[src/rtl/mem_wb_stage.sv]
// MEM/WB pipeline register: write-back source select, stall/flush/load-wait handling, retire counter.
// Optional forwarding-hit outputs are enabled by defining WB_FORWARD_EN.
module mem_wb_stage #(
    parameter int DATA_W = 16,
    parameter int ADDR_W = 3,
    parameter int OP_W   = 3
) (
    input  logic              clk_50MHz,
    input  logic              rst,
    input  logic              in_valid,
    input  logic [OP_W-1:0]   in_reg_op,
    input  logic [ADDR_W-1:0] in_wb_addr,
    input  logic [1:0]        in_wb_src,
    input  logic [DATA_W-1:0] in_alu_result,
    input  logic [DATA_W-1:0] in_mem_data,
    input  logic [DATA_W-1:0] in_pc,
    input  logic              mem_ack,
    input  logic              stall,
    input  logic              flush,
    input  logic [ADDR_W-1:0] rd_A_addr,
    input  logic [ADDR_W-1:0] rd_B_addr,
    output logic [ADDR_W-1:0] wb_addr,
    output logic [DATA_W-1:0] wb_data,
    output logic [OP_W-1:0]   reg_op,
    output logic              wb_busy,
    output logic              fwd_A_hit,
    output logic              fwd_B_hit,
    output logic [15:0]       retire_count
);

    localparam logic [OP_W-1:0] OP_NOP  = '0;
    localparam logic [OP_W-1:0] OP_REG  = OP_W'(1);
    localparam logic [OP_W-1:0] OP_LAST = OP_W'(5);

    typedef enum logic [1:0] {
        SRC_ALU  = 2'b00,
        SRC_MEM  = 2'b01,
        SRC_LINK = 2'b10,
        SRC_ALT  = 2'b11
    } wb_src_e;

    logic [DATA_W-1:0] sel_data;
    logic [OP_W-1:0]   legal_op;

    always_comb begin
        // NOTE: default assignment first so every path drives sel_data and no latch is inferred.
        sel_data = in_alu_result;
        case (wb_src_e'(in_wb_src))
            SRC_MEM:  sel_data = in_mem_data;
            SRC_LINK: sel_data = in_pc + DATA_W'(1);
            default:  sel_data = in_alu_result;
        endcase
    end

    // Encodings beyond RA are not destinations; they retire as a NOP.
    assign legal_op = (in_reg_op > OP_LAST) ? OP_NOP : in_reg_op;

    // Gated by rst so a pending load request drops the moment reset asserts.
    assign wb_busy = rst & in_valid & (in_wb_src == SRC_MEM) & ~mem_ack & ~flush;

    always_ff @(posedge clk_50MHz or negedge rst) begin
        if (!rst) begin
            reg_op       <= OP_NOP;
            wb_addr      <= '0;
            wb_data      <= '0;
            retire_count <= '0;
        end else if (flush) begin
            // NOTE: non-blocking assignments keep every register sampling pre-edge values.
            reg_op  <= OP_NOP;
            wb_addr <= '0;
            wb_data <= '0;
        end else if (stall) begin
            reg_op <= reg_op;
        end else if (wb_busy) begin
            reg_op <= OP_NOP;
        end else if (in_valid) begin
            reg_op       <= legal_op;
            wb_addr      <= in_wb_addr;
            wb_data      <= sel_data;
            retire_count <= retire_count + 16'd1;
        end else begin
            reg_op <= OP_NOP;
        end
    end

`ifdef WB_FORWARD_EN
    assign fwd_A_hit = (reg_op == OP_REG) & (wb_addr == rd_A_addr);
    assign fwd_B_hit = (reg_op == OP_REG) & (wb_addr == rd_B_addr);
`else
    logic unused_rd;
    assign unused_rd = ^{rd_A_addr, rd_B_addr, OP_REG};
    assign fwd_A_hit = 1'b0;
    assign fwd_B_hit = 1'b0;
`endif

endmodule

[config.mk]
export PLATFORM = ihp-sg13g2
export DESIGN_NAME = mem_wb_stage
export DESIGN_NICKNAME = d
export VERILOG_FILES = /design/src/rtl/mem_wb_stage.sv
export SDC_FILE = /design/constraint.sdc
export NUM_CORES = 1
export LEC_CHECK = 0
export BUFFER_PORTS_ARGS = -buffer_cell sg13g2_buf_2
export CAP_MARGIN = 20
export CORE_MARGIN = 20
export CORE_UTILIZATION = 25
export DETAILED_ROUTE_END_ITERATION = 8
export HOLD_SLACK_MARGIN = 0.1
export MAX_ROUTING_LAYER = Metal4
export SYNTH_ARGS = -nofsm -noshare
export SYNTH_HDL_FRONTEND = slang
export SYNTH_SLANG_ARGS = --single-unit
[constraint.sdc]
create_clock -name clk_50MHz -period 1.4 [get_ports clk_50MHz]
set_clock_uncertainty 0.05 [all_clocks]
set_input_delay 0 -clock clk_50MHz [delete_from_list [all_inputs] [get_ports clk_50MHz]]
set_output_delay 0 -clock clk_50MHz [all_outputs]
set_load 0.01 [all_outputs]
==> run metrics, run 1 <==
Fill cells around 1000; DR vias/cell roughly 5.8; drt initial violations slightly below 80; port buffer count 100; core area 16100 um^2; Worst Setup End Kind register; Ports 109; Post-route DRC 0; DIE AREA ~29000 um^2; via count 2586; DP Area 5180 um^2; max-slew violations 0; layout net count 513; vias in the first global route about 2700; First-pass DRT Iterations 5; max-fanout violation count 0; CTS tree done; Core Util, Final 0.394; maxcap violations 0; clock latency on the worst-skew pair 0.23 ns; initial antenna violation count 0; status complete, no violations; total CTS buffers 9; grt Metal3 use 0.0887; Tmin final between 1 and 1.5 ns; CTS HTree Levels 3; row count 33; gr usage total 0.0829; post-synthesis sequential area ratio 0.445; Netlist Area Pre-Place 4190 um^2; Ant. Diodes 0; Worst-path clk slew ~0.05 ns; Slew @ Worst Pin approximately 0.35 ns; P_leak ~650 nW; post-route ant nets 0; Die H between 150 and 200 um; final hold vios 0; Metal2 Use GR 0.158; Ys Warns 1; power density over cell area around 420 nW/um^2; layout cell share with drive strength beyond 1 0.258; global-route wire length before repair 18700 um; Initial Util 0.260; Post-DP HPWL about 9700 um; setup total negative slack 0 ns; GR peak layer Metal2; Finished Cell Area 6350 um^2; CP arrival roughly 1.4 ns; final setup fails 0; most common flop cell mapped by yosys dfrbpq_1; # Post-CTS Setup Buffers 0; final wirelength 12600 um; number of synthesized register bits 38; clock buffer depth 2; worst rel slew slack 0.858; Mapped Cells around 260; largest net degree at the start of global routing 9; Area Growth Syn to Fin 51.6%; WL/cell 28.2 um; Synth Area per Inst 16.2 um^2; grt Metal4 use 0; Req. time, crit path approximately 1.5 ns; Synth cell types 28; CP max FO 2; GR Overflow Total 0; worst ir drop on vdd 0.00321 V; TritonCTS Sinks 38; period utilization 0.967; Crit Path Class input pin to register; Hold/Removal Path Class input pin to register; # Taps 0; startpoint types input pin; Fmax achieved ~740 MHz; chip width roughly 170 um; CTS root buf buf_4; Final GP Congestion around 0.68
[critical path: stages]
cell           delay (ns)
dlygate4sd3_1        0.37
buf_2                0.09
nor2_1               0.06
a21oi_1              0.04
dlygate4sd3_1        0.39
nand2_1              0.04
a21oi_1              0.06
dlygate4sd3_1        0.38
[cell usage after synthesis (all sizes together), types with 5 or more instances]
cell | n | share of area
dfrbpq | 38 | 0.44
a21oi | 35 | 0.077
nand2 | 25 | 0.043
o21ai | 21 | 0.045
xnor2 | 20 | 0.069
buf | 16 | 0.029
mux2 | 14 | 0.061
nand4 | 11 | 0.029
nor2b | 10 | 0.023
xor2 | 9 | 0.031
a221oi | 8 | 0.028
nand3 | 8 | 0.017
nor2 | 8 | 0.014
inv | 7 | 0.0091
nor4 | 6 | 0.018
nor3 | 5 | 0.013
[cell type report]
cell class	instances	area (um^2)	area share
repair buffers	190	2130	0.336
flip-flops and latches	38	1860	0.293
clock buffers	9	131	0.0206
tie cells	2	14.5	0.00229
inverters	7	38.1	0.00600
clock inverters	2	10.9	0.00171
multi-input cells	197	2160	0.340
[per-stage QoR]
step / setup WS [ns] / hold slack, ns / instances / total power, W
floorplan: 0.221 / 0.0278 / 260 / 0.00187
CTS: 0.0382 / 0.103 / 446 / 0.00272
global placement: 0.175 / 0.121 / 371 / 0.00210
global route: -0.000569 / 0.138 / 445 / 0.00282
finish: 0.0466 / 0.114 / 445 / 0.00270
detailed placement: 0.154 / 0.126 / 371 / 0.00211
[layout by cell type, fill, tap and decap left out, drive strengths merged, types with 9 or more instances in the layout]
master       netlist  final
dlygate4sd3        0     63
xor2               9      9
nor2b             10     10
dfrbpq            38     38
a21oi             35     35
inv                7      9
mux2              14     14
nand4             11     11
nand2             25     25
buf               16    136
o21ai             21     21
xnor2             20     20
[layer usage]
metal / routed length [um] / part of all wire
Metal5: 0 / 0
Metal4: 203 / 0.016
Metal3: 5290 / 0.42
Metal2: 7070 / 0.56
[kinds of logic after synthesis]
kind of cell | count (synthesis) | synth area share
mux | 14 | 0.0607
buf+inv | 23 | 0.0381
simple gates | 83 | 0.184
xor+xnor | 29 | 0.101
compound gates | 71 | 0.170
flops | 38 | 0.445
other cells | 1 | 0.00173
[worst paths after layout]
path	from	to	slack (ns)	depth (start not counted)
worst min register to register	retire_count[15]$_DFFE_PN0P_	retire_count[15]$_DFFE_PN0P_	0.24	1
max in group asynchronous	rst	wb_data[1]$_DFFE_PN0P_	0.23	5
worst max register to register	retire_count[0]$_DFFE_PN0P_	retire_count[15]$_DFFE_PN0P_	0.15	5
worst min-delay path	in_alu_result[0]	wb_data[0]$_DFFE_PN0P_	0.11	6
min in group asynchronous	rst	retire_count[12]$_DFFE_PN0P_	0.46	3
worst max-delay path	in_alu_result[2]	wb_data[2]$_DFFE_PN0P_	0.05	8
[flip-flops by register name, indices dropped and copies added, names as in the netlist]
register      count
reg_op            3
retire_count     16
wb_addr           3
wb_data          16
[what timing repair did]
item	4_1_cts	5_1_grt
endpoints found under the hold margin	31	0
hold buffers	64	0
setup endpoints to repair	0	3
resized for setup	0	2
[where the power goes]
part,switching (W),internal [W]
clock,0.000258,0.000240
sequential,0.0000599,0.00160
combinational,0.000234,0.000302
(Power assumes the default switching activity.)
==> run 2: changes to the inputs <==
Settings changed: ABC_AREA from default to 1.
==> run 2 against run 1 <==
  * The flow now finishes with violations (setup timing)
  * Utilization is 3.8 points higher
  * Synthesized cell count decreased by 7.3%
  * Power grew 3.2%
  * Critical endpoint is now retire_count[9]$_DFFE_PN0P_
==> run metrics, run 2 <==
status finished with violations; failing checks setup timing; setup total negative slack -0.248 ns; initial antenna violation count 0; worst ir drop on vdd around 0.0067 V; Crit Path Class register to register; Ports approximately 110; top cells by area, synth dfrbpq_1, nand2_1, nand3_1; final wirelength about 12000 um; RSZ-0062 raised after global routing true; Mapped Cells 240; Hold Path Sink retire_count[8]$_DFFE_PN0P_; most common cell after layout, fill and taps aside buf_2; Min-Delay Path Depth 6; clock latency on the worst-skew pair roughly 0.23 ns; pre-CTS setup slack -0.0786 ns; Area Growth Syn to Fin 65.3%; CTS tree done; Netlist Area Pre-Place 3760 um^2; CP startpoint retire_count[2]$_DFFE_PN0P_; final setup fails 5; min-delay src flush; Largest stage delay, worst path around 0.2 ns; DR vias/cell 5.28; WL/cell approximately 26 um; Final GP Congestion between 0.6 and 0.7; CP arrival 1.55 ns; TritonCTS Sinks 38; total CTS buffers 9; drt initial violations 126; most common flop cell mapped by yosys dfrbpq_1; Reg2Reg Setup Slack -0.09 ns; Tmin final approximately 1.5 ns; vias in the first global route 2520; most numerous cell in the Yosys netlist dfrbpq_1; Worst-path clk slew around 0.050 ns; post-synthesis sequential area ratio 0.496; via count between 2000 and 2500; commonest non-fill, non-tap cells in the layout buf_2, buf_1, dlygate4sd3_1, dfrbpq_1, nand2_1; clock buffer depth 2; Reg2Reg Capture Point retire_count[9]$_DFFE_PN0P_; final worst slack -0.0867 ns; CP max FO 2; port buffer count 100; Largest regs retire_count: 16 flops, wb_data: 16 flops; R2R cell count 17; Die H around 160 um; Ys Warns 1; max-slew violations 0; Yosys top cell area share 0.496; power density over cell area around 450 nW/um^2; startpoint types register; Initial Util 0.262; CTS root buf buf_4; P_leak approximately 550 nW; CTS HTree Levels 3; Synth Area per Inst 15.6 um^2; core area 14300 um^2; area leader, netlist dfrbpq_1; Fmax achieved 673 MHz; worst rel slew slack 0.905; row count 31; Worst Setup End Kind register; GR Overflow Total 0; post-route ant nets 0; cells along the critical path inv_2 -> nor3_2 -> nand2_2 -> nor2_2 -> nand2_2 -> nor2_2 -> nand2_2 -> nor2_2 -> nand2_2 -> buf_1 -> buf_1 -> buf_1 -> buf_1 -> buf_1 -> buf_1 -> buf_1 -> xnor2_1; final hold vios 0; Post-route DRC 0; cell mode on critical path buf_1; DIE AREA approximately 26000 um^2; max-fanout violation count 0; Synth cell types 27; gr usage total 0.0849; Ant. Diodes 0; top cells by count, synth dfrbpq_1, nand2_1, inv_1; period utilization 1.06; largest net degree at the start of global routing 9; First-pass DRT Iterations 4; Hold/Removal Path Class input pin to register; chip width ~160 um; Req. time, crit path roughly 1.5 ns; # Taps 0; number of synthesized register bits 38; global-route wire length before repair 17700 um; layout cell share with drive strength beyond 1 0.302; maxcap violations 0; slowest CP cell dfrbpq_2; layout net count approximately 530; Post-DP HPWL 8750 um; Worst R2R Start retire_count[2]$_DFFE_PN0P_; Slew @ Worst Pin about 0.24 ns; Min Hold Slack approximately 0.11 ns
==> run 2: changes by cell type after synthesis, sizes merged, moves of 8 or more <==
| cell | before | now |
|---|---|---|
| a21o | 4 | 12 |
| a21oi | 35 | 14 |
| a22oi | 3 | 15 |
| inv | 7 | 32 |
| mux2 | 14 | 0 |
| nand2 | 25 | 37 |
| nand3 | 8 | 20 |
| nand4 | 11 | 3 |
| o21ai | 21 | 11 |
| xnor2 | 20 | 7 |
==> run 2: report_power, final <==
group	switching (W)	internal, W
combinational	0.000252	0.000328
sequential	0.0000416	0.00161
clock	0.000270	0.000280
total	0.000564	0.00222
==> run 2: final cells by class <==
cell class | count | area (um^2)
clock buffer | 14 | 167
clock inverter | 2 | 10.9
fill | 878 | 8140
inverter | 32 | 187
multi-input combinational | 160 | 1610
sequential | 38 | 1870
tie | 2 | 14.5
timing repair buffer | 222 | 2350
==> run 2: per-stage QoR <==
stage	instances	total power, W	util	cell area, um^2
detailed placement	369	0.00210	0.337	4830
global placement	369	0.00209	0.337	4830
finish	470	0.00278	0.433	6210
floorplan	241	0.00185	-	3780
global route	470	0.00290	0.433	6210
CTS	461	0.00278	0.427	6120
==> run 2: what timing repair did <==
item	4_1_cts	5_1_grt
gates resized for setup	3	5
pin swaps	0	3
hold endpoints to repair	25	0
setup endpoints to repair	2	13
gates cloned	0	0
setup buffers	15	13
hold buffers	61	0
==> run 2: logic make-up (layout without fill, tap and decap cells) <==
kind of cell / Yosys count / after routing / synth area share
AO/OA/AOI/OAI: 53 / 53 / 0.148
XOR/XNOR: 12 / 12 / 0.0464
flip-flops: 38 / 38 / 0.496
AND/OR/NAND/NOR: 95 / 95 / 0.227
buffers and inverters: 41 / 270 / 0.0807
other: 1 / 2 / 0.00193
==> run 2: worst max path at each step <==
stage	endpoint	slack [ns]	depth (start not counted)
after floorplan	retire_count[15]$_DFFE_PN0P_	-0.04	16
after global placement	retire_count[15]$_DFFE_PN0P_	-0.009	16
after detailed placement	retire_count[15]$_DFFE_PN0P_	-0.08	16
after CTS	retire_count[15]$_DFFE_PN0P_	-0.02	16
after global routing	retire_count[15]$_DFFE_PN0P_	-0.22	16
final	retire_count[9]$_DFFE_PN0P_	-0.09	17
==> run 2: critical path, delay by kind of cell, from the launching register on <==
kind          cells  cell delay, ns
xor+xnor          1            0.08
flops             1            0.20
simple gates      8            0.58
buf+inv           8            0.49
==> run 2: metal layers <==
layer	wire [um]	global-route usage
Metal2	6870	0.168
Metal3	4600	0.0824
Metal4	522	0.00503
Metal5	0	-
==> run 3: changes to the inputs <==
Clock period 1.4 ns to 1.2 ns, I/O delays scaled along.
==> run 3 against run 2 <==
  * The flow still finishes with violations (setup timing)
  * Non-clock buffer count unchanged
  * Routed wire length up 1.1%
  * First-iteration DRC count grew 18%
  * Combinational power increased by 17%
==> run metrics, run 3 (synthesis gave the netlist of run 2 again) <==
status finished with violations; failing checks setup timing; Worst Setup End Kind register; global-route wire length before repair 17300 um; CTS root buf buf_4; power density over cell area approximately 520 nW/um^2; TritonCTS Sinks 38; CTS tree done; Fill cells approximately 890; Reg2Reg Capture Point retire_count[6]$_DFFE_PN0P_; final wirelength around 12000 um; row count 31; clock buffer depth 2; maxcap violations 0; cells along the critical path inv_2 -> nor3_2 -> nand2_2 -> nor2_2 -> nand2_2 -> buf_1 -> buf_1 -> buf_1 -> buf_1 -> buf_1 -> buf_1 -> buf_1 -> buf_1 -> buf_1 -> buf_1 -> o21ai_1 -> and2_1; gr usage total 0.0838; Min Hold Slack approximately 0.09 ns; largest net degree at the start of global routing 9; Ant. Diodes 0; port buffer count 100; RSZ-0062 raised after global routing true; worst ir drop on vdd ~0.0066 V; Fmax achieved ~620 MHz; initial antenna violation count 0; via count between 2000 and 2500; Hold/Removal Path Class input pin to register; pre-CTS setup slack -0.272 ns; layout net count approximately 530; Crit Path Class register to register; core area 14300 um^2; most common cell after layout, fill and taps aside buf_2; final setup fails 7; Post-DP HPWL ~8800 um; Worst R2R Start retire_count[2]$_DFFE_PN0P_; cell mode on critical path buf_1; vias in the first global route 2512; Die H around 160 um; cell family with most CP delay buffers and inverters; CP startpoint retire_count[2]$_DFFE_PN0P_; # Taps 0; Req. time, crit path about 1.3 ns; worst rel slew slack 0.908; Largest stage delay, worst path about 0.19 ns; Post-route DRC 0; slowest CP cell dfrbpq_2; final non-filler cell total 470; R2R cell count 17; clock latency on the worst-skew pair ~0.23 ns; period utilization 1.34; Reg2Reg Setup Slack -0.41 ns; Worst-path clk slew 0.04 ns; Final GP Congestion around 0.63; P_leak 550 nW; max-slew violations 0; Area Growth Syn to Fin 66.3%; setup total negative slack -1.48 ns; CP Capture Point retire_count[6]$_DFFE_PN0P_; Crit path depth 17; drt initial violations between 100 and 150; chip width about 160 um; total CTS buffers 9; startpoint types register; DR vias/cell 5.26; commonest non-fill, non-tap cells in the layout buf_2, buf_1, dlygate4sd3_1, dfrbpq_1, nand2_1; Initial Util 0.262; final worst slack -0.407 ns; Slew @ Worst Pin around 0.23 ns; Tmin final between 1.5 and 2 ns; CP arrival about 1.7 ns; GR Overflow Total 0; DIE AREA about 26000 um^2; final hold vios 0; buffers and inverters on the worst path 11; post-route ant nets 0; WL/cell roughly 26 um; Largest regs retire_count: 16 flops, wb_data: 16 flops; Placed Cells between 300 and 400; max-fanout violation count 0; Ports 109; First-pass DRT Iterations 4; CP max FO 2; CTS HTree Levels 3; layout cell share with drive strength beyond 1 0.326
==> run 3: cell types whose count changed in the layout (fill, tap and decap cells not counted), moves of 2 or more <==
cell / previous run / this run
nand2_1: 29 / 25
dlygate4sd3_1: 61 / 53
buf_8: 0 / 3
nor2_1: 6 / 4
inv_1: 27 / 24
buf_1: 64 / 67
nor2_2: 5 / 7
inv_2: 7 / 10
nand2_2: 8 / 12
==> run 3: cell type report <==
type	count	area, um^2	share of cell area
Sequential cell	38	1870	0.299
Inverter	32	192	0.0308
Timing Repair Buffer	222	2370	0.380
Tie cell	2	14.5	0.00232
Clock inverter	2	10.9	0.00174
Multi-Input combinational cell	160	1620	0.260
Clock buffer	14	167	0.0267
==> run 3: timing repair <==
action	CTS	global route
hold endpoints to repair	27	0
setup buffers	7	20
resized for setup	2	17
hold buffers	54	0
gates cloned	0	0
pin swaps	1	10
setup endpoints to repair	5	17
==> run 3: tightest hold or removal path, stage by stage <==
cell,delay (ns)
buf_2,0.07
nand2_2,0.03
nand2b_1,0.06
nand3_1,0.05
nand2_1,0.05
nand2_1,0.04
o21ai_1,0.04
==> run 3: power breakdown <==
| part | total (W) | internal [W] | switching, W |
|---|---|---|---|
| Combinational | 0.000680 | 0.000380 | 0.000299 |
| Sequential | 0.00192 | 0.00188 | 0.0000407 |
| Clock | 0.000638 | 0.000327 | 0.000311 |
| Total | 0.00324 | 0.00259 | 0.000651 |
==> run 3: worst min-delay path by stage <==
stage | start | end | cells after the start
floorplan | flush | wb_busy | 1
global placement | flush | wb_busy | 3
detailed placement | flush | wb_busy | 3
CTS | in_pc[13] | wb_data[14]$_DFFE_PN0P_ | 7
global route | in_pc[13] | wb_data[14]$_DFFE_PN0P_ | 7
finish | in_pc[13] | wb_data[14]$_DFFE_PN0P_ | 7
==> run 3: metrics by stage <==
stage	util	power [W]	cell area, um^2
global route	0.436	0.00337	6250
global placement	0.346	0.00246	4960
detailed placement	0.346	0.00247	4960
finish	0.436	0.00324	6250
CTS	0.424	0.00325	6080
floorplan	-	0.00216	3780
==> run 3: routing by layer <==
layer	GRT usage	vias up	wire length, um
Metal2	0.164	1119	6960
Metal3	0.0837	76	4660
Metal4	0.00329	0	506
Metal1	-	1278	-
Metal5	-	-	0
